Note: the PDK is modified. The flow below ran on ASAP7 with modified .lib files, in which the cells' delays, pin capacitances and power were randomly rescaled. The results are therefore not those of the original ASAP7. The other PDK files (.lef, .gds, wire RC) are unchanged.

### src/rtl/amp_sweep_pkg.sv
// ----------------------------------------------------------------------------
// amp_sweep_pkg
// Shared widths and FSM state encodings for the amplifier sweep sequencer.
// States are plain localparam constants so that older tools can also read
// them.
// ----------------------------------------------------------------------------
package amp_sweep_pkg;

    localparam int CODE_W  = 16;
    localparam int FLOAT_W = 32;

    typedef logic [2:0] state_t;

    localparam state_t ST_IDLE    = 3'd0;
    localparam state_t ST_DUT_RST = 3'd1;
    localparam state_t ST_SETTLE  = 3'd2;
    localparam state_t ST_REPORT  = 3'd3;
    localparam state_t ST_FINISH  = 3'd4;

endpackage

### src/rtl/amp_sweep_ctrl_stab_detect.sv
// ----------------------------------------------------------------------------
// stab_detect
// Decides when the converter output has settled for the current code.
// Every sample_en_i strobe is counted. The first sample after clear_i only
// loads the reference. Each later sample is compared with the previous one.
//
// Ports
//   clk, reset_n    clock, asynchronous active-low reset
//   clear_i         clear the counters and forget the reference
//                   (held while the converter is in reset)
//   sample_en_i     one-cycle strobe: data_i is a valid sample
//   data_i          converter output word
//   stable_hit_o    this sample completes STABLE_COUNT equal pairs
//   timeout_hit_o   this sample is sample number TIMEOUT_SAMP
// Both hit outputs are combinational and describe the sample that is present
// now, so the caller can register the result on the same edge.
// ----------------------------------------------------------------------------
module stab_detect
    import amp_sweep_pkg::*;
#(
    parameter int STABLE_COUNT = 20,
    parameter int TIMEOUT_SAMP = 400
) (
    input  logic               clk,
    input  logic               reset_n,
    input  logic               clear_i,
    input  logic               sample_en_i,
    input  logic [FLOAT_W-1:0] data_i,
    output logic               stable_hit_o,
    output logic               timeout_hit_o
);

    localparam int EQW = $clog2(STABLE_COUNT + 1);
    localparam int SCW = $clog2(TIMEOUT_SAMP + 1);
    localparam logic [EQW-1:0] EQ_TGT = EQW'(STABLE_COUNT);
    localparam logic [SCW-1:0] SC_TGT = SCW'(TIMEOUT_SAMP);

    logic [FLOAT_W-1:0] ref_q;
    logic               have_ref_q;
    logic [EQW-1:0]     eq_cnt_q, eq_cnt_d;
    logic [SCW-1:0]     samp_cnt_q, samp_cnt_d;

    // Both counters saturate at their targets, so they cannot wrap if the
    // caller keeps strobing after a hit.
    always_comb begin
        eq_cnt_d   = eq_cnt_q;
        samp_cnt_d = samp_cnt_q;
        if (sample_en_i) begin
            samp_cnt_d = (samp_cnt_q == SC_TGT) ? samp_cnt_q : samp_cnt_q + 1'b1;
            if (!have_ref_q) begin
                eq_cnt_d = '0;
            end else if (data_i == ref_q) begin
                eq_cnt_d = (eq_cnt_q == EQ_TGT) ? eq_cnt_q : eq_cnt_q + 1'b1;
            end else begin
                eq_cnt_d = '0;
            end
        end
    end

    assign stable_hit_o  = sample_en_i && (eq_cnt_d == EQ_TGT);
    assign timeout_hit_o = sample_en_i && (samp_cnt_d == SC_TGT);

    always_ff @(posedge clk or negedge reset_n) begin
        if (!reset_n) begin
            ref_q      <= '0;
            have_ref_q <= 1'b0;
            eq_cnt_q   <= '0;
            samp_cnt_q <= '0;
        end else if (clear_i) begin
            have_ref_q <= 1'b0;
            eq_cnt_q   <= '0;
            samp_cnt_q <= '0;
        end else if (sample_en_i) begin
            ref_q      <= data_i;
            have_ref_q <= 1'b1;
            eq_cnt_q   <= eq_cnt_d;
            samp_cnt_q <= samp_cnt_d;
        end
    end

endmodule

### src/rtl/amp_sweep_ctrl.sv
// ----------------------------------------------------------------------------
// amp_sweep_ctrl
// On-chip characterisation sequencer for the op-amp/IEEE-754 converter.
// The block steps the converter input code from code_first to code_last in
// increments of code_step. For each point it:
//   1. holds the converter in reset,
//   2. waits for the converter output to settle, or times out,
//   3. reports one result and waits for the consumer to accept it.
//
// Ports
//   clk, reset_n                      clock, asynchronous active-low reset
//   start                             pulse to begin a sweep (ignored while busy)
//   code_first, code_step, code_last  sweep range, sampled on start
//   busy                              a sweep is in progress
//   done                              one-cycle pulse after the last result
//                                     is accepted
//   dut_rst_n, dut_in                 converter reset and input code
//   sample_en, dut_out                converter sample strobe and output word
//   res_valid, res_ready              result handshake
//   res_code, res_value, res_stable   result fields
// ----------------------------------------------------------------------------
module amp_sweep_ctrl
    import amp_sweep_pkg::*;
#(
    parameter int STABLE_COUNT = 20,
    parameter int TIMEOUT_SAMP = 400,
    parameter int RST_CYCLES   = 10
) (
    input  logic               clk,
    input  logic               reset_n,
    input  logic               start,
    input  logic [CODE_W-1:0]  code_first,
    input  logic [CODE_W-1:0]  code_step,
    input  logic [CODE_W-1:0]  code_last,
    output logic               busy,
    output logic               done,
    output logic               dut_rst_n,
    output logic [CODE_W-1:0]  dut_in,
    input  logic               sample_en,
    input  logic [FLOAT_W-1:0] dut_out,
    output logic               res_valid,
    input  logic               res_ready,
    output logic [CODE_W-1:0]  res_code,
    output logic [FLOAT_W-1:0] res_value,
    output logic               res_stable
);

    localparam int RCW = $clog2(RST_CYCLES + 1);
    localparam logic [RCW-1:0] RC_TGT = RCW'(RST_CYCLES);

    state_t             state_q, state_d;
    logic [RCW-1:0]     rst_cnt_q, rst_cnt_d;
    logic [CODE_W-1:0]  step_q, step_d;
    logic [CODE_W-1:0]  last_q, last_d;
    logic [CODE_W-1:0]  dut_in_q, dut_in_d;
    logic               busy_q, busy_d;
    logic               done_q, done_d;
    logic               dut_rst_n_q, dut_rst_n_d;
    logic               res_valid_q, res_valid_d;
    logic [CODE_W-1:0]  res_code_q, res_code_d;
    logic [FLOAT_W-1:0] res_value_q, res_value_d;
    logic               res_stable_q, res_stable_d;
    logic [CODE_W:0]    next_code;
    logic               stable_hit, timeout_hit;

    stab_detect #(
        .STABLE_COUNT (STABLE_COUNT),
        .TIMEOUT_SAMP (TIMEOUT_SAMP)
    ) u_stab (
        .clk           (clk),
        .reset_n       (reset_n),
        .clear_i       (state_q == ST_DUT_RST),
        .sample_en_i   (sample_en && (state_q == ST_SETTLE)),
        .data_i        (dut_out),
        .stable_hit_o  (stable_hit),
        .timeout_hit_o (timeout_hit)
    );

    // The extra bit catches a carry out of the 16-bit code space.
    assign next_code = {1'b0, dut_in_q} + {1'b0, step_q};

    always_comb begin
        state_d      = state_q;
        rst_cnt_d    = rst_cnt_q;
        step_d       = step_q;
        last_d       = last_q;
        dut_in_d     = dut_in_q;
        busy_d       = busy_q;
        done_d       = 1'b0;
        dut_rst_n_d  = dut_rst_n_q;
        res_valid_d  = res_valid_q;
        res_code_d   = res_code_q;
        res_value_d  = res_value_q;
        res_stable_d = res_stable_q;
        case (state_q)
            ST_IDLE: begin
                if (start) begin
                    step_d    = code_step;
                    last_d    = code_last;
                    dut_in_d  = code_first;
                    busy_d    = 1'b1;
                    // The counter starts at 0 here. The start cycle therefore
                    // adds one cycle to the first reset pulse.
                    rst_cnt_d = '0;
                    state_d   = ST_DUT_RST;
                end
            end
            ST_DUT_RST: begin
                if (rst_cnt_q == RC_TGT) begin
                    dut_rst_n_d = 1'b1;
                    state_d     = ST_SETTLE;
                end else begin
                    rst_cnt_d = rst_cnt_q + 1'b1;
                end
            end
            ST_SETTLE: begin
                if (stable_hit || timeout_hit) begin
                    res_valid_d  = 1'b1;
                    res_code_d   = dut_in_q;
                    res_value_d  = dut_out;
                    res_stable_d = stable_hit;
                    state_d      = ST_REPORT;
                end
            end
            ST_REPORT: begin
                if (res_ready) begin
                    res_valid_d = 1'b0;
                    if ((step_q == '0) || next_code[CODE_W] ||
                        (next_code[CODE_W-1:0] > last_q)) begin
                        done_d  = 1'b1;
                        state_d = ST_FINISH;
                    end else begin
                        dut_in_d    = next_code[CODE_W-1:0];
                        dut_rst_n_d = 1'b0;
                        // The handshake edge already drove dut_rst_n low, so
                        // the counter starts at 1 to give exactly RST_CYCLES
                        // low cycles.
                        rst_cnt_d   = RCW'(1);
                        state_d     = ST_DUT_RST;
                    end
                end
            end
            ST_FINISH: begin
                busy_d      = 1'b0;
                dut_rst_n_d = 1'b0;
                state_d     = ST_IDLE;
            end
            default: begin
                state_d = ST_IDLE;
            end
        endcase
    end

    always_ff @(posedge clk or negedge reset_n) begin
        if (!reset_n) begin
            state_q      <= ST_IDLE;
            rst_cnt_q    <= '0;
            step_q       <= '0;
            last_q       <= '0;
            dut_in_q     <= '0;
            busy_q       <= 1'b0;
            done_q       <= 1'b0;
            dut_rst_n_q  <= 1'b0;
            res_valid_q  <= 1'b0;
            res_code_q   <= '0;
            res_value_q  <= '0;
            res_stable_q <= 1'b0;
        end else begin
            state_q      <= state_d;
            rst_cnt_q    <= rst_cnt_d;
            step_q       <= step_d;
            last_q       <= last_d;
            dut_in_q     <= dut_in_d;
            busy_q       <= busy_d;
            done_q       <= done_d;
            dut_rst_n_q  <= dut_rst_n_d;
            res_valid_q  <= res_valid_d;
            res_code_q   <= res_code_d;
            res_value_q  <= res_value_d;
            res_stable_q <= res_stable_d;
        end
    end

    assign busy       = busy_q;
    assign done       = done_q;
    assign dut_rst_n  = dut_rst_n_q;
    assign dut_in     = dut_in_q;
    assign res_valid  = res_valid_q;
    assign res_code   = res_code_q;
    assign res_value  = res_value_q;
    assign res_stable = res_stable_q;

endmodule

### config.mk
export PLATFORM = asap7
export DESIGN_NAME = amp_sweep_ctrl
export DESIGN_NICKNAME = d
export VERILOG_FILES = /design/src/rtl/amp_sweep_pkg.sv /design/src/rtl/amp_sweep_ctrl_stab_detect.sv /design/src/rtl/amp_sweep_ctrl.sv
export SDC_FILE = /design/constraint.sdc
export NUM_CORES = 1
export LEC_CHECK = 0
export BUFFER_PORTS_ARGS = -buffer_cell BUFx2_ASAP7_75t_R
export CAP_MARGIN = 20
export CORE_MARGIN = 1.2
export CORE_UTILIZATION = 45
export CORNER = TC
export CTS_CLUSTER_SIZE = 20
export DETAILED_ROUTE_END_ITERATION = 8
export PLACE_DENSITY = 0.74
export SLEW_MARGIN = 20
export SYNTH_ARGS = -nofsm -noshare
export SYNTH_HDL_FRONTEND = slang
export SYNTH_SLANG_ARGS = --single-unit
export TC_NLDM_LIB_FILES = /design/modified/asap7sc7p5t_AO_RVT_TT_nldm_211120.lib /design/modified/asap7sc7p5t_INVBUF_RVT_TT_nldm_220122.lib /design/modified/asap7sc7p5t_OA_RVT_TT_nldm_211120.lib /design/modified/asap7sc7p5t_SIMPLE_RVT_TT_nldm_211120.lib /design/modified/asap7sc7p5t_SEQ_RVT_TT_nldm_220123.lib
### constraint.sdc
# times in ps, capacitances in fF
create_clock -name clk -period 1790 [get_ports clk]
set_input_delay 89.5 -clock clk [delete_from_list [all_inputs] [get_ports clk]]
set_output_delay 89.5 -clock clk [all_outputs]
set_load 1 [all_outputs]
### asap7_excerpts/config.mk
# Some lines of asap7/config.mk
# A value set with ?= is a default, which the design's own settings replace.
export DONT_USE_CELLS          = *x1p*_ASAP7* *xp*_ASAP7*
export DONT_USE_CELLS          += SDF* ICG*
export MIN_ROUTING_LAYER       ?= M2
export MIN_CLK_ROUTING_LAYER   ?= M4
export MAX_ROUTING_LAYER       ?= M7
### asap7_excerpts/tech.lef
# Some lines of asap7/lef/asap7_tech_1x_201209.lef
LAYER M2
  TYPE ROUTING ;
  DIRECTION HORIZONTAL ;
  WIDTH 0.018 ;
  PITCH 0.045 0.036 ;
END M2
LAYER M3
  TYPE ROUTING ;
  DIRECTION VERTICAL ;
  PITCH 0.036 ;
  WIDTH 0.018 ;
END M3
LAYER M4
  TYPE ROUTING ;
  DIRECTION HORIZONTAL ;
  PITCH 0.048 ;
  WIDTH 0.024 ;
END M4
LAYER M5
  TYPE ROUTING ;
  DIRECTION VERTICAL ;
  PITCH 0.048 ;
  WIDTH 0.024 ;
END M5
LAYER M6
  TYPE ROUTING ;
  DIRECTION HORIZONTAL ;
  PITCH 0.064 ;
  WIDTH 0.032 ;
END M6
LAYER M7
  TYPE ROUTING ;
  DIRECTION VERTICAL ;
  PITCH 0.064 ;
  WIDTH 0.032 ;
  TYPE ROUTING ;
  DIRECTION VERTICAL ;
END M7
# Some lines of asap7/lef/asap7sc7p5t_28_R_1x_220121a.lef
SITE asap7sc7p5t
  CLASS CORE ;
  SIZE 0.054 BY 0.270 ;
END asap7sc7p5t
### asap7_excerpts/setRC.tcl
# Some lines of asap7/setRC.tcl
# kohm/um and fF/um, for estimates until the routed wires are extracted.
set_layer_rc -layer M2 -resistance 4.62311E-02 -capacitance 1.84542E-01
set_layer_rc -layer M3 -resistance 3.63251E-02 -capacitance 1.53955E-01
set_layer_rc -layer M4 -resistance 2.03083E-02 -capacitance 1.89434E-01
set_layer_rc -layer M5 -resistance 1.93005E-02 -capacitance 1.71593E-01
set_layer_rc -layer M6 -resistance 1.18619E-02 -capacitance 1.76146E-01
set_layer_rc -layer M7 -resistance 1.25311E-02 -capacitance 1.47030E-01
set_wire_rc -signal -resistance 3.23151E-02 -capacitance 1.73323E-01
set_wire_rc -clock -resistance 5.13971E-02 -capacitance 1.44549E-01
### asap7_excerpts/modified/cells.lib
/* Modified .lib (not the original ASAP7 values) */
/* Excerpt of the modified library that the flow read. Cells: for some kinds of gate, the type with
   the most instances after synthesis of the first run. Some cells of the worst setup path after
   synthesis of the first run are included. Some of that path's arcs have their delay table, with
   only the index points near the path's slews and loads. Where several tables fit an arc's edges,
   the slowest sets its delay; tables that set no delay on this path are left out. Further tables
   are examples, with their first few index points only. Units and nominal conditions, the same in
   each file, are given once. Other cells, attributes and tables are omitted. */
/* /design/modified/asap7sc7p5t_AO_RVT_TT_nldm_211120.lib (modified) */
library (asap7sc7p5t_AO_RVT_TT_nldm_211120) {
  delay_model : table_lookup;
  capacitive_load_unit (1,ff);
  leakage_power_unit : "1pW";
  time_unit : "1ps";
  voltage_unit : "1V";
  nom_voltage : 0.7;
  lu_table_template (delay_template_7x7_x1) {
    variable_1 : input_net_transition;
    variable_2 : total_output_net_capacitance;
  }
  power_lut_template (power_template_7x7_x1) {
    variable_1 : input_transition_time;
    variable_2 : total_output_net_capacitance;
  }
  cell (AO21x1_ASAP7_75t_R) {
    area : 0.08748;
    leakage_power () {
      value : 67.9465;
    }
    pin (Y) {
      direction : output;
      function : "(A1 * A2) + (B)";
      internal_power () {
        related_pin : "B";
        when : "(!A1 * !A2)";
        rise_power (power_template_7x7_x1) {
          index_1 ("5, 10");
          index_2 ("0.72, 1.44");
          values ( \
            "0.105115, 0.109331", \
            "0.100788, 0.104766" \
          );
        }
      }
    }
    pin (A1) {
      direction : input;
      capacitance : 0.561585;
    }
    pin (A2) {
      direction : input;
      capacitance : 0.57572;
    }
    pin (B) {
      direction : input;
      capacitance : 0.576444;
    }
  }
  cell (AO221x1_ASAP7_75t_R) {
    area : 0.1458;
    pin (Y) {
      direction : output;
      function : "(A1 * A2) + (B1 * B2) + (C)";
      timing () {
        related_pin : "B1";
        timing_sense : positive_unate;
        timing_type : combinational;
        when : "(A1 * !A2 * B2 * !C)";
        cell_fall (delay_template_7x7_x1) {
          index_1 ("20, 40, 80");
          index_2 ("0.72, 1.44");
          values ( \
            "48.6694, 54.3218", \
            "57.8188, 63.5591", \
            "70.3723, 76.2042" \
          );
        }
      }
    }
    pin (A1) {
      direction : input;
      capacitance : 0.476629;
    }
    pin (A2) {
      direction : input;
      capacitance : 0.441982;
    }
    pin (B1) {
      direction : input;
      capacitance : 0.523014;
    }
    pin (B2) {
      direction : input;
      capacitance : 0.489804;
    }
    pin (C) {
      direction : input;
      capacitance : 0.486475;
    }
  }
}
/* /design/modified/asap7sc7p5t_INVBUF_RVT_TT_nldm_220122.lib (modified) */
library (asap7sc7p5t_INVBUF_RVT_TT_nldm_211120) {
  lu_table_template (delay_template_7x7_x1) {
    variable_1 : input_net_transition;
    variable_2 : total_output_net_capacitance;
  }
  cell (BUFx2_ASAP7_75t_R) {
    area : 0.0729;
    leakage_power () {
      value : 125.512;
    }
    pin (Y) {
      direction : output;
      function : "A";
    }
    pin (A) {
      direction : input;
      capacitance : 0.550307;
    }
  }
  cell (BUFx6f_ASAP7_75t_R) {
    area : 0.1458;
    pin (Y) {
      direction : output;
      function : "A";
      timing () {
        related_pin : "A";
        timing_sense : positive_unate;
        timing_type : combinational;
        cell_rise (delay_template_7x7_x1) {
          index_1 ("20, 40, 80");
          index_2 ("2.88, 5.76, 11.52");
          values ( \
            "27.813, 31.2064, 37.1861", \
            "34.8415, 38.3389, 44.3843", \
            "44.4253, 48.0868, 54.2373" \
          );
        }
      }
    }
    pin (A) {
      direction : input;
      capacitance : 1.23896;
    }
  }
  cell (INVx1_ASAP7_75t_R) {
    area : 0.04374;
    leakage_power () {
      value : 36.3227;
    }
    pin (Y) {
      direction : output;
      function : "!A";
      timing () {
        related_pin : "A";
        timing_sense : negative_unate;
        timing_type : combinational;
        cell_rise (delay_template_7x7_x1) {
          index_1 ("5, 10");
          index_2 ("0.72, 1.44, 2.88");
          values ( \
            "9.60094, 13.6793, 21.6499", \
            "12.0921, 16.1461, 24.0649" \
          );
        }
      }
    }
    pin (A) {
      direction : input;
      capacitance : 0.77491;
    }
  }
}
/* /design/modified/asap7sc7p5t_OA_RVT_TT_nldm_211120.lib (modified) */
library (asap7sc7p5t_OA_RVT_TT_nldm_211120) {
  lu_table_template (delay_template_7x7_x1) {
    variable_1 : input_net_transition;
    variable_2 : total_output_net_capacitance;
  }
  cell (OA211x2_ASAP7_75t_R) {
    area : 0.11664;
    pin (Y) {
      direction : output;
      function : "(A1 * B * C) + (A2 * B * C)";
      timing () {
        related_pin : "A2";
        timing_sense : positive_unate;
        timing_type : combinational;
        cell_fall (delay_template_7x7_x1) {
          index_1 ("80, 160, 320");
          index_2 ("1.44, 2.88");
          values ( \
            "53.827, 57.9734", \
            "69.1921, 73.6775", \
            "91.2984, 96.1146" \
          );
        }
      }
    }
    pin (A1) {
      direction : input;
      capacitance : 0.541782;
    }
    pin (A2) {
      direction : input;
      capacitance : 0.573768;
    }
    pin (B) {
      direction : input;
      capacitance : 0.437131;
    }
    pin (C) {
      direction : input;
      capacitance : 0.448944;
    }
  }
  cell (OA21x2_ASAP7_75t_R) {
    area : 0.10206;
    leakage_power () {
      value : 92.4674;
    }
    pin (Y) {
      direction : output;
      function : "(A1 * B) + (A2 * B)";
    }
    pin (A1) {
      direction : input;
      capacitance : 0.615699;
    }
    pin (A2) {
      direction : input;
      capacitance : 0.649229;
    }
    pin (B) {
      direction : input;
      capacitance : 0.635646;
    }
  }
}
/* /design/modified/asap7sc7p5t_SIMPLE_RVT_TT_nldm_211120.lib (modified) */
library (asap7sc7p5t_SIMPLE_RVT_TT_nldm_211120) {
  lu_table_template (delay_template_7x7_x1) {
    variable_1 : input_net_transition;
    variable_2 : total_output_net_capacitance;
  }
  power_lut_template (power_template_7x7_x1) {
    variable_1 : input_transition_time;
    variable_2 : total_output_net_capacitance;
  }
  cell (AND2x2_ASAP7_75t_R) {
    area : 0.08748;
    leakage_power () {
      value : 119.829;
    }
    pin (Y) {
      direction : output;
      function : "(A * B)";
    }
    pin (A) {
      direction : input;
      capacitance : 0.41566;
    }
    pin (B) {
      direction : input;
      capacitance : 0.452637;
    }
  }
  cell (AND4x1_ASAP7_75t_R) {
    area : 0.10206;
    pin (Y) {
      direction : output;
      function : "(A * B * C * D)";
      timing () {
        related_pin : "D";
        timing_sense : positive_unate;
        timing_type : combinational;
        cell_rise (delay_template_7x7_x1) {
          index_1 ("10, 20");
          index_2 ("1.44, 2.88, 5.76");
          values ( \
            "39.1623, 47.0508, 60.9334", \
            "40.9157, 48.7989, 62.673" \
          );
        }
      }
    }
    pin (A) {
      direction : input;
      capacitance : 0.511373;
    }
    pin (B) {
      direction : input;
      capacitance : 0.475168;
    }
    pin (C) {
      direction : input;
      capacitance : 0.472401;
    }
    pin (D) {
      direction : input;
      capacitance : 0.48829;
    }
  }
  cell (MAJx2_ASAP7_75t_R) {
    area : 0.13122;
    leakage_power () {
      value : 137.649;
    }
    pin (Y) {
      direction : output;
      function : "(A * B) + (A * C) + (B * C)";
      timing () {
        related_pin : "A";
        timing_sense : positive_unate;
        timing_type : combinational;
        cell_rise (delay_template_7x7_x1) {
          index_1 ("5, 10, 20");
          index_2 ("1.44, 2.88");
          values ( \
            "24.6413, 29.0139", \
            "26.3187, 30.6826", \
            "29.9969, 34.3436" \
          );
        }
      }
    }
    pin (A) {
      direction : input;
      capacitance : 0.555785;
    }
    pin (B) {
      direction : input;
      capacitance : 1.04877;
    }
    pin (C) {
      direction : input;
      capacitance : 0.891879;
    }
  }
  cell (NAND2x1_ASAP7_75t_R) {
    area : 0.08748;
    leakage_power () {
      value : 92.1479;
    }
    pin (Y) {
      direction : output;
      function : "(!A) + (!B)";
      timing () {
        related_pin : "A";
        timing_sense : negative_unate;
        timing_type : combinational;
        cell_rise (delay_template_7x7_x1) {
          index_1 ("5, 10, 20");
          index_2 ("0.72, 1.44, 2.88");
          values ( \
            "10.2733, 13.2079, 18.9316", \
            "11.9716, 15.0025, 20.707", \
            "15.5932, 18.567, 24.3422" \
          );
        }
      }
    }
    pin (A) {
      direction : input;
      capacitance : 1.27734;
    }
    pin (B) {
      direction : input;
      capacitance : 1.27753;
    }
  }
  cell (NOR2x1_ASAP7_75t_R) {
    area : 0.08748;
    leakage_power () {
      value : 76.3184;
    }
    pin (Y) {
      direction : output;
      function : "(!A * !B)";
      timing () {
        related_pin : "B";
        timing_sense : negative_unate;
        timing_type : combinational;
        cell_fall (delay_template_7x7_x1) {
          index_1 ("10, 20, 40");
          index_2 ("0.72, 1.44, 2.88");
          values ( \
            "11.9604, 15.235, 21.7071", \
            "15.4204, 19.581, 26.2244", \
            "20.1674, 25.8382, 34.5897" \
          );
        }
      }
      internal_power () {
        related_pin : "B";
        rise_power (power_template_7x7_x1) {
          index_1 ("5, 10, 20");
          index_2 ("0.72, 1.44, 2.88");
          values ( \
            "0.371772, 0.379058, 0.384294", \
            "0.359985, 0.371197, 0.374307", \
            "0.351893, 0.357866, 0.364504" \
          );
        }
      }
    }
    pin (A) {
      direction : input;
      capacitance : 1.04141;
    }
    pin (B) {
      direction : input;
      capacitance : 1.05787;
    }
  }
  cell (OR2x2_ASAP7_75t_R) {
    area : 0.08748;
    leakage_power () {
      value : 109.636;
    }
    pin (Y) {
      direction : output;
      function : "(A) + (B)";
    }
    pin (A) {
      direction : input;
      capacitance : 0.440844;
    }
    pin (B) {
      direction : input;
      capacitance : 0.453065;
    }
  }
  cell (OR5x1_ASAP7_75t_R) {
    area : 0.11664;
    pin (Y) {
      direction : output;
      function : "(A) + (B) + (C) + (D) + (E)";
      timing () {
        related_pin : "E";
        timing_sense : positive_unate;
        timing_type : combinational;
        cell_fall (delay_template_7x7_x1) {
          index_1 ("10, 20");
          index_2 ("2.88, 5.76, 11.52");
          values ( \
            "78.7548, 94.7674, 122.459", \
            "81.2981, 97.3081, 125.025" \
          );
        }
      }
    }
    pin (A) {
      direction : input;
      capacitance : 0.449495;
    }
    pin (B) {
      direction : input;
      capacitance : 0.40861;
    }
    pin (C) {
      direction : input;
      capacitance : 0.407165;
    }
    pin (D) {
      direction : input;
      capacitance : 0.407713;
    }
    pin (E) {
      direction : input;
      capacitance : 0.440171;
    }
  }
  cell (TIEHIx1_ASAP7_75t_R) {
    area : 0.04374;
    leakage_power () {
      value : 0.403343;
    }
    pin (H) {
      direction : output;
      function : "1";
    }
  }
  cell (XNOR2x2_ASAP7_75t_R) {
    area : 0.16038;
    pin (Y) {
      direction : output;
      function : "(A * B) + (!A * !B)";
      timing () {
        related_pin : "B";
        timing_sense : negative_unate;
        timing_type : combinational;
        when : "!A";
        cell_fall (delay_template_7x7_x1) {
          index_1 ("20, 40, 80, 160");
          index_2 ("2.88, 5.76, 11.52");
          values ( \
            "49.4219, 56.4296, 68.5671", \
            "54.0461, 61.0481, 73.1863", \
            "60.6577, 67.6382, 79.7255", \
            "70.0074, 77.0118, 89.1235" \
          );
        }
      }
    }
    pin (A) {
      direction : input;
      capacitance : 0.84621;
    }
    pin (B) {
      direction : input;
      capacitance : 0.818103;
    }
  }
  cell (XOR2x2_ASAP7_75t_R) {
    area : 0.16038;
    leakage_power () {
      value : 117.255;
    }
    pin (Y) {
      direction : output;
      function : "(A * !B) + (!A * B)";
    }
    pin (A) {
      direction : input;
      capacitance : 0.801128;
    }
    pin (B) {
      direction : input;
      capacitance : 0.845667;
    }
  }
}
/* /design/modified/asap7sc7p5t_SEQ_RVT_TT_nldm_220123.lib (modified) */
library (asap7sc7p5t_SEQ_RVT_TT_nldm_220123) {
  lu_table_template (delay_template_7x7) {
    variable_1 : input_net_transition;
    variable_2 : total_output_net_capacitance;
  }
  power_lut_template (passive_power_template_7x1) {
    variable_1 : input_transition_time;
  }
  cell (DFFASRHQNx1_ASAP7_75t_R) {
    area : 0.37908;
    leakage_power () {
      value : 256.814;
    }
    pin (QN) {
      direction : output;
      function : "IQN";
      timing () {
        related_pin : "CLK";
        timing_sense : non_unate;
        timing_type : rising_edge;
        cell_fall (delay_template_7x7) {
          index_1 ("5, 10, 20");
          index_2 ("1.44, 2.88, 5.76, 11.52");
          values ( \
            "91.8501, 106.201, 127.42, 161.571", \
            "94.5755, 108.934, 130.152, 164.311", \
            "99.8827, 114.244, 135.466, 169.627" \
          );
        }
      }
    }
    pin (CLK) {
      direction : input;
      capacitance : 0.388835;
      internal_power () {
        when : "(!D * !RESETN * !SETN * !QN)";
        rise_power (passive_power_template_7x1) {
          index_1 ("5, 10");
          values ( \
            "0.272354, 0.26939" \
          );
        }
      }
    }
    pin (D) {
      direction : input;
      capacitance : 0.47181;
    }
    pin (RESETN) {
      direction : input;
      capacitance : 0.621424;
    }
    pin (SETN) {
      direction : input;
      capacitance : 0.906738;
    }
    ff (IQN,IQNN) {
      clear : "!SETN";
      clocked_on : "CLK";
      next_state : "!D";
      preset : "!RESETN";
    }
  }
}
The following results are with the modified .lib, not the original.
# Word level (Yosys, flattened, before mapping)
# Index checks and enable logic that the tools add are counted.
# classes
addsub	4
magnitude_cmp	1
eq_ne	16
n_mux	39
n_bitwise	1
n_reduce_logical	23
# op_table
op	count
two-way mux 16 bit	3
two-way mux 9 bit	4
equality test 32 bit	1
one-hot mux 16 bit (2 select lines)	1
two-way mux 5 bit	6
equality test 9 bit (second input constant)	2
adder 16 x 16 -> 17 bit	1
greater-than comparator 16 bit	1
logical NOT 16 bit	1
two-way mux 4 bit	4
two-way mux 3 bit	5
one-hot mux 3 bit (4 select lines)	1
one-hot mux 4 bit (3 select lines)	1
AND reduction 4 bit	3
two-way mux 1 bit	11
equality test 5 bit (second input constant)	2
!= test 2 bit (second input constant)	5
adder 9 x 1 -> 9 bit (second input constant)	1
AND reduction 2 bit	4
nonzero test 2 bit	4
equality test 3 x 2 -> 1 bit (second input constant)	2
nonzero test 3 bit	2
adder 5 x 1 -> 5 bit (second input constant)	1
AND reduction 5 bit	1
12 further kinds	17
# word_totals
regBits	155
out_inout_bits	69
word_cells	100

# Depth between registers and ports, before layout
# Gate-level depths: netlist of the first run.
# logic_depth
ltp_word	10
depth_mapped	15
mapped_depth_nobuf	14

# Cells and area by module
# Synthesis of the first run repeated with hierarchy kept, for this count alone.
# hier_totals
hier_cells	1040
area_unflattened_um2	146.296
# modules_own_cells
module	n_inst	cells_per_inst	area_each_um2	seq_area_each_um2
amp_sweep_ctrl	1	776	106.303	40.941
stab_detect	1	264	39.993	17.817

# Worst setup path after synthesis of the first run
# Ideal clock, no wire load.
# synth_timing
path_kind	register to register
startpoint	register step_q[2]
endpoint	register dut_in_q[0], in the netlist dut_in[0]
setup_time_ps	41.7
arrival_ps	699.4
required_time_ps	1748.3
path_slack_ps	1048.9
stages_incl_launch_ff	14
n_path_buf	1
period_less_slack_ps	741.1
cell_sequence	DFFASRHQNx1 OA211x2 OR5x1 AOI21x1 AO221x1 XNOR2x2 AO221x1 AOI21x1 AO211x2 AND4x1 OA21x2 BUFx6f NOR2x1 AOI21x1
# synth_via
elab_chain_len	5
# synth_rtl
item	line	text
start, declared	amp_sweep_ctrl.sv:53	logic [CODE_W-1:0] step_q, step_d;
start signal, assigned	amp_sweep_ctrl.sv:171	step_q <= step_d;
adder 16 x 16 -> 17 bit / logical NOT 16 bit (equally long branches)	amp_sweep_ctrl.sv:80, amp_sweep_ctrl.sv:128	
greater-than comparator 16 bit / logical OR 1 bit (equally long branches)	amp_sweep_ctrl.sv:129, amp_sweep_ctrl.sv:128	
logical OR 1 bit *	amp_sweep_ctrl.sv:128	if ((step_q == '0) || next_code[CODE_W] ||
!= test 2 bit (no line) *	n/a	
AND reduction 4 bit (no line) *	n/a	
end signal, assigned	amp_sweep_ctrl.sv:173	dut_in_q <= dut_in_d;
end, declared	amp_sweep_ctrl.sv:55	logic [CODE_W-1:0] dut_in_q, dut_in_d;
# Every way passes the cells marked *; elsewhere a longest branch is shown, timed or not.
# A chain may end at the register's enable or synchronous reset.

# Final worst setup path of the first run
# layout_timing
startpoint	register state_q[1]
endpoint	register dut_rst_n_q, in the netlist dut_rst_n
# layout_via
elab_chain_len	3
# layout_rtl
item	line	text
start, declared	amp_sweep_ctrl.sv:51	state_t state_q, state_d;
start signal, assigned	amp_sweep_ctrl.sv:169	state_q <= state_d;
equality test 3 x 2 -> 1 bit (tied with other cells)	amp_sweep_ctrl.sv:95	case (state_q)
!= test 2 bit (no line) / nonzero test 3 bit (equally long branches)	n/a	
AND reduction 4 bit (no line)	n/a	
end signal, assigned	amp_sweep_ctrl.sv:176	dut_rst_n_q <= dut_rst_n_d;
end, declared	amp_sweep_ctrl.sv:58	logic dut_rst_n_q, dut_rst_n_d;
# Several ways; a longest one is shown, not always the timed one.

# The excerpt's cells in the synthesized netlist of the first run
# synth_cells_by_type
cell_type	count	area_um2
DFFASRHQNx1	155	58.757
AO21x1	152	13.297
NOR2x1	135	11.810
INVx1	101	4.418
BUFx2	47	3.426
NAND2x1	46	4.024
OA21x2	44	4.491
XOR2x2	43	6.896
AND2x2	29	2.537
XNOR2x2	28	4.491
OR2x2	23	2.012
AND4x1	19	1.939
OA211x2	14	1.633
MAJx2	13	1.706
AO221x1	4	0.583
BUFx6f	2	0.292
OR5x1	2	0.233
TIEHIx1	1	0.044
other types (26)	154	18.152
all cells	1012	140.741

# Slew, load and delay along the worst setup path after synthesis of the first run
# Ideal clock, no wire load.
# synth_launch
path_kind	register to register
launch_clk_at_ps	0.0
# synth_arcs
cell_type	pins	edges	input_slew_ps	fanout	load_cap_fF	arc_delay_ps	out_arrival_ps
DFFASRHQNx1	CLK->QN	rise->fall	0.0	7	4.96	118.8	118.8
OA211x2	A2->Y	fall->fall	81.1	2	0.92	52.5	171.3
OR5x1	E->Y	fall->fall	14.7	4	2.92	80.1	251.5
AOI21x1	A2->Y	fall->rise	42.9	3	1.34	33.6	285.0
AO221x1	A1->Y	rise->rise	38.5	3	2.33	70.1	355.1
XNOR2x2	B->Y	rise->fall	42.8	5	3.50	56.0	411.1
AO221x1	B1->Y	fall->fall	22.5	1	1.14	53.1	464.2
AOI21x1	B->Y	fall->rise	26.0	1	0.81	26.2	490.5
AO211x2	B->Y	rise->rise	29.5	2	0.96	47.0	537.5
AND4x1	D->Y	rise->rise	18.5	2	1.61	41.6	579.1
OA21x2	A1->Y	rise->rise	25.6	5	6.42	39.2	618.2
BUFx6f	A->Y	rise->rise	33.7	10	7.60	38.0	656.3
NOR2x1	B->Y	rise->fall	22.7	1	1.14	18.6	674.9
AOI21x1	B->Y	fall->rise	29.7	1	0.47	24.5	699.4
# synth_capture
arrival_ps	699.4
required_time_ps	1748.3
path_slack_ps	1048.9

The following results are with the modified .lib, not the original.
==> impl_metrics.csv, run 1 <==
group,metric,value,unit
run_status,status,"completed",
synth,yosysSeqAreaShare,0.417,
setup_path,max_stage_delay,147,ps
routing,first_iter_violations,246,
synth,yosys_warnings,1,
setup_path,crit_path_cell_trace,"INVx1 > AND3x1 > AND2x2 > AND5x1 > AND5x1 > AO32x2 > BUFx3 > OR2x2 > AO21x1 > NAND2x1 > OR4x1 > OA21x2",
setup_path,path_class,"reg2reg",
timing,slew_headroom,0.279,
hold_path,holdCritPathClass,"in2reg",
setup_path,reg2reg_slack,785,ps
floorplan,fp.dieH,20.1,um
cells_and_area,nFillCells,1589,
run,drv_cap,0,
timing,fin_skew,9.17,ps
cells_and_area,final_nets,1439,
floorplan,num_rows,64,
routing,drtPass1Iterations,4,
timing,rsz0062_at_grt,"false",
routing,finalWirelength,3050,um
routing,wl_per_cell,2.04,um
clock_network,clock-sinks,155,
synth,synth_cells,1012,
global_route,grt_max_degree,103,
global_route,grt_pass1_vias,9320,
setup_path,critPathBufInv,2,
timing,worst_pin_slew,231,ps
setup_path,slowest_stage,"DFFASRHQNx1",
routing,wl_m3,1520,um
clock_network,cts_tree,"done",
global_route,overflow,0,
clock_network,cts_setup_buffers,0,
synth,synthDistinctLibCells,44,
synth,syn_area,141,sq um
power,peakVddDrop,1.42,mV
routing,via_count,10334,
floorplan,pin_count,154,
cells_and_area,final_cell_count_no_fill,1494,
synth,synth-async-reset-ratio,1.00,
power,p_leak,0.0940,uW
clock_network,hold_buffers,66,
timing,slew_violations,0,
place,gp_congestion,0.604,
floorplan,start_util,0.463,
clock_network,cts_made_buffers,17,
timing,fin_setup_tns,0,ps
place,place_area,158,sq um
setup_path,start_kind,"register",
clock_network,clkTransAtPathRegs,26,ps
routing,final_antenna_net_count,0,
routing,m2_length,1150,um
floorplan,die_area,403,sq um
global_route,grt_pass1_wl,4750,um
synth,synth_area_per_cell,0.139,sq um
cells_and_area,antennaDiodeCount,0,
floorplan,core-area,304,sq um
clock_network,clk_latency,129,ps
floorplan,die_w,20.1,um
setup_path,path_max_fanout,44,
power,powerDensity,4460,nW/um^2
setup_path,cp-end-kind,"register",
place,hpwl,2290,um
timing,fin_crit,1005,ps
setup_path,crit_top_cell,"AND5x1",
cells_and_area,stdcell_area,169,sq um
routing,m4_length,291,um
setup_path,required,1907,ps
cells_and_area,drive_gt1_frac,0.346,
timing,setup-violations-final,0,
routing,via_per_inst,6.92,
routing,drc,0,
timing,hold_viol,0,
global_route,grt_use_total,0.0901,
timing,max_freq,0.995,GHz
clock_network,clockBufferDepth,2,
synth,yosys_most_used_dff,"DFFASRHQNx1",
clock_network,htree_levels,4,
cells_and_area,synthToLayoutAreaGrowth,20.0,%
clock_network,cts_root_buf,"BUFx4",
synth,ys_ff_latch,155,
place,port_buffers,153,
timing,fin_crit_sh,0.562,
setup_path,worstPathArrival,1122,ps
setup_path,crit_family,"simple AND/OR/NAND/NOR gates",
place,placedCellCount,1392,
[registers in the layout, indices dropped and copies added, names as in the netlist]
| register | flops |
|---|---|
| res_valid | 1 |
| u_stab.ref_q | 32 |
| u_stab.eq_cnt_q | 5 |
| res_code | 16 |
| res_stable | 1 |
| res_value | 32 |
| dut_rst_n | 1 |
| u_stab.have_ref_q | 1 |
| done | 1 |
| last_q | 16 |
| busy | 1 |
| step_q | 16 |
| u_stab.samp_cnt_q | 9 |
| state_q | 3 |
| dut_in | 16 |
| rst_cnt_q | 4 |
[cells by family (layout without fill, tap and decap cells)]
| group | count (synthesis) | after routing | share of synthesized area |
|---|---|---|---|
| and+or+nand+nor | 332 | 332 | 0.217 |
| AOI/OAI and AO/OA | 277 | 277 | 0.204 |
| buffers and inverters | 161 | 361 | 0.0659 |
| DFF | 155 | 155 | 0.417 |
| xor gates and xnor gates | 72 | 72 | 0.0822 |
| adders and majority gates | 14 | 14 | 0.0136 |
| other | 1 | 155 | 0.000311 |
[placed cells by master, fill, tap and decap left out, types with 8 or more instances in the layout]
cell / instances
OR3x1: 21
NOR2x1: 135
XNOR2x2: 28
AND2x2: 29
AOI21x1: 14
XOR2x2: 43
MAJx2: 13
INVx1: 101
AO21x1: 152
TIEHIx1: 155
OAI21x1: 11
OA211x2: 14
AND3x1: 25
OA21x2: 44
OR4x1: 13
AND5x1: 11
INVx4: 8
OR2x2: 23
BUFx2: 219
NAND2x1: 46
AND4x1: 19
DFFASRHQNx1: 155
BUFx10: 16
[power breakdown]
part / switching (uW) / total, uW / internal [uW]
Sequential: 51.9 / 189 / 137
Clock: 42.5 / 99.2 / 56.7
Combinational: 201 / 464 / 263
[layer usage]
layer,share of wire,global-route usage,vias up
M1,-,-,3922
M2,0.38,0.207,5690
M3,0.50,0.186,644
M4,0.096,0.0234,78
M5,0.027,0.0222,0
M6,0,0,0
M7,0,0,-
[stage by stage]
stage | setup slack [ps] | total power [uW] | hold WS, ps | utilization
2_1_floorplan | 1049 | 610 | 56.1 | -
3_3_place_gp | 813 | 644 | 90.3 | 0.520
3_5_place_dp | 798 | 649 | 91.9 | 0.520
4_1_cts | 789 | 751 | 0.164 | 0.552
5_1_grt | 758 | 777 | 4.72 | 0.555
6_report | 785 | 753 | 11.3 | 0.555
[final timing paths]
check                                       start           endpoint  cells after the start
worst max-delay path                   state_q[1]          dut_rst_n                     12
worst min-delay path                 code_last[5]          last_q[5]                      3
worst max register to register         state_q[1]          dut_rst_n                     12
worst min register to register  u_stab.have_ref_q  u_stab.have_ref_q                      1
max in group asynchronous                 reset_n          step_q[1]                      6
min in group asynchronous                 reset_n       res_value[7]                      4
[cell usage after synthesis, types with 2 or more instances]
master	instances	area, sq um
BUFx6f	2	0.292
OR3x1	21	1.84
XOR2x2	43	6.90
OA22x2	2	0.292
NAND2x1	46	4.02
BUFx3	10	0.875
AOI21x1	14	1.63
OA21x2	44	4.49
NOR3x1	2	0.321
AO32x1	5	0.583
DFFASRHQNx1	155	58.8
AND5x1	11	1.28
AOI211x1	6	1.05
AO21x1	152	13.3
AND3x1	25	2.19
OAI21x1	11	1.28
AO21x2	6	0.612
BUFx2	47	3.43
AO221x1	4	0.583
AO211x2	3	0.700
OR5x1	2	0.233
AND2x2	29	2.54
AND4x1	19	1.94
XNOR2x2	28	4.49
MAJx2	13	1.71
NAND3x1	6	0.962
OR2x2	23	2.01
INVx1	101	4.42
OR4x1	13	1.33
OA211x2	14	1.63
AO22x1	3	0.394
NOR2x1	135	11.8
OA222x2	2	0.350
AOI22x1	3	0.437
OAI22x1	3	0.437
[layout make-up]
type                    instances  area, sq um  share of cell area
tie cells                     155         6.78              0.0402
clock buffers                  19         3.66              0.0217
multi-input cells             695         72.7               0.430
inverters                     101         4.42              0.0262
clock inverters                13         1.12             0.00665
repair buffers                228         17.7               0.105
well taps                     128         3.73              0.0221
flip-flops and latches        155         58.8               0.348
[tightest hold or removal path, delay by kind of cell]
family,cells,cell delay [ps]
buffers and inverters,2,46
AOI/OAI and AO/OA,1,31
No activity file was read; power rests on OpenSTA's default activity.
==> run 2, diff against run 1 <==
Settings changed: PLACE_DENSITY 0.74 to 0.76.
Clock period 1790 ps to 920 ps, I/O delays scaled along.
The following results are with the modified .lib, not the original.
==> run 2 against run 1 <==
Critical path depth increased by 1. Flip-flop and latch count unchanged. Largest power group unchanged. Die area stayed put. Global-route usage is 0.66 points higher. Routed wire length increased by 7.8%. Register-to-register slack lost 700 ps. Non-clock buffer count up 144. Power increased by 100%. Cell area up 6.4%. Fmax rose by 20%. Clock skew up 0.46 ps.
==> impl_metrics.csv, run 2 (synthesis results as in run 1) <==
group,metric,value,unit
run_status,status,"completed",
setup_path,path_max_fanout,20,
routing,finalWirelength,3280,um
floorplan,start_util,0.463,
hold_path,hp-start,"dut_out[10]",
power,combinationalPowerShare,0.633,
clock_network,clk_latency,131,ps
power,power.share.clock,0.129,
setup_path,required,1037,ps
routing,drtPass1Iterations,4,
run,drv_cap,0,
clock_network,cts_root_buf,"BUFx4",
timing,rsz0062_at_grt,"false",
place,pre_cts_ws,101,ps
power,seq_power_share,0.238,
routing,drc,0,
timing,fin_skew,9.62,ps
setup_path,r2r-start,"dut_in[4]",
timing,fin_setup_tns,0,ps
routing,via_count,11111,
hold_path,holdCritPathClass,"in2reg",
timing,slew_headroom,0.261,
timing,hold_viol,0,
timing,setup_slack,82.0,ps
routing,wl_per_cell,2.00,um
routing,final_antenna_net_count,0,
setup_path,path_class,"reg2reg",
cells_and_area,synthToLayoutAreaGrowth,27.6,%
power,powerDensity,8430,nW/um^2
cells_and_area,layout_common_cells,"BUFx2 (359), DFFASRHQNx1 (155), TIEHIx1 (155)",
timing,fin_worst_hold_slack,6.54,ps
clock_network,htree_levels,4,
floorplan,die_w,20.1,um
place,hpwl,2250,um
cells_and_area,final_nets,1583,
setup_path,cp-end-kind,"register",
cells_and_area,final_common_cell,"BUFx2",
cells_and_area,nFillCells,1511,
clock_network,clockBufferDepth,2,
clock_network,cts_setup_buffers,0,
cells_and_area,final_cell_count_no_fill,1638,
global_route,grt_pass1_wl,5090,um
power,p_int,929,uW
power,switching_power,586,uW
floorplan,die_area,403,sq um
timing,setup-violations-final,0,
timing,fin_crit_sh,0.911,
clock_network,cts_made_buffers,17,
floorplan,pin_count,154,
global_route,overflow,0,
hold_path,hold_end,"res_value[10]",
setup_path,reg2reg_slack,82,ps
hold_path,whs_path_depth,4,
timing,fin_crit,838,ps
setup_path,reg2reg_depth,13,
floorplan,num_rows,64,
global_route,grt_use_total,0.0967,
power,p_leak,0.104,uW
timing,slew_violations,0,
global_route,grt_pass1_vias,10056,
global_route,grt_max_degree,105,
timing,max_freq,1.19,GHz
clock_network,clock-sinks,155,
cells_and_area,antennaDiodeCount,0,
routing,via_per_inst,6.78,
setup_path,r2r-end,"dut_in[15]",
floorplan,fp.dieH,20.1,um
place,gp_congestion,0.615,
setup_path,start_kind,"register",
routing,first_iter_violations,275,
clock_network,cts_tree,"done",
cells_and_area,final_util,0.591,
setup_path,worstPathArrival,955,ps
floorplan,core-area,304,sq um
power,peakVddDrop,2.93,mV
cells_and_area,drive_gt1_frac,0.407,
place,placedCellCount,1396,
power,sw_frac_of_total,0.387,
timing,worst_pin_slew,236,ps
place,port_buffers,153,
clock_network,clkTransAtPathRegs,25,ps
-- run 2: changes by cell type in the layout (fill, tap and decap cells not counted) --
cell	delta
INVx2	-1
BUFx2	+140
BUFx6f	+1
BUFx16f	+1
BUFx3	+1
INVx5	+1
INVx4	-3
INVx3	+3
INVx1	+1
-- run 2: worst max path at each step --
| stage | start | end | slack (ps) | cells past startpoint |
|---|---|---|---|---|
| 2_1_floorplan | step_q[2] | dut_in[0] | 179 | 13 |
| 3_3_place_gp | dut_in[4] | dut_in[15] | 112 | 13 |
| 3_5_place_dp | dut_in[4] | dut_in[15] | 101 | 13 |
| 4_1_cts | dut_in[4] | dut_in[15] | 89 | 13 |
| 5_1_grt | dut_in[4] | dut_in[15] | 64 | 13 |
| 6_report | dut_in[4] | dut_in[15] | 82 | 13 |
-- run 2: metrics by stage --
step / area (sq um) / total power, uW
2_1_floorplan: 147 / 1190
3_3_place_gp: 159 / 1260
3_5_place_dp: 159 / 1270
4_1_cts: 178 / 1510
5_1_grt: 180 / 1570
6_report: 180 / 1510
-- run 2: worst max-delay path: stages (launching register included) --
cell and delay (ps):
DFFASRHQNx1 153, XNOR2x1 47, OR5x1 81, AOI21x1 40, AO221x1 75, XNOR2x2 58, AO221x1 56, AOI21x1 28
AO211x2 49, AND4x1 43, OA21x2 55, BUFx6f 55, NOR2x1 24, AO21x2 51
-- run 2: power groups by stage --
stage               clock network [uW]  registers [uW]  logic (uW)
detailed placement                   0             366         902
global route                       204             367         995
finish                             195             361         959
CTS                                197             361         951
global placement                     0             364         896
floorplan                            0             325         862
-- run 2: per-layer routing --
| layer | up-vias | share of wire | track usage | wire length [um] |
|---|---|---|---|---|
| M7 | - | 0 | 0 | 0 |
| M6 | 0 | 0 | 0 | 0 |
| M5 | 0 | 0.021 | 0.0196 | 69 |
| M4 | 89 | 0.11 | 0.0266 | 363 |
| M3 | 757 | 0.50 | 0.196 | 1640 |
| M2 | 6054 | 0.37 | 0.229 | 1210 |
| M1 | 4211 | - | - | - |
-- run 2: final cells by class --
| type | count | area, sq um | area share |
|---|---|---|---|
| multi-input combinational | 695 | 72.7 | 0.405 |
| sequential | 155 | 58.8 | 0.327 |
| timing repair buffer | 372 | 28.4 | 0.158 |
| tie | 155 | 6.78 | 0.0377 |
| inverter | 101 | 4.42 | 0.0246 |
| tap | 128 | 3.73 | 0.0208 |
| clock buffer | 18 | 3.69 | 0.0205 |
| clock inverter | 14 | 1.17 | 0.00649 |
-- run 2: timing repair --
| item | CTS | global route |
|---|---|---|
| setup endpoints to repair | 0 | 0 |
| hold buffers | 197 | 11 |
| hold endpoints to repair | 171 | 20 |
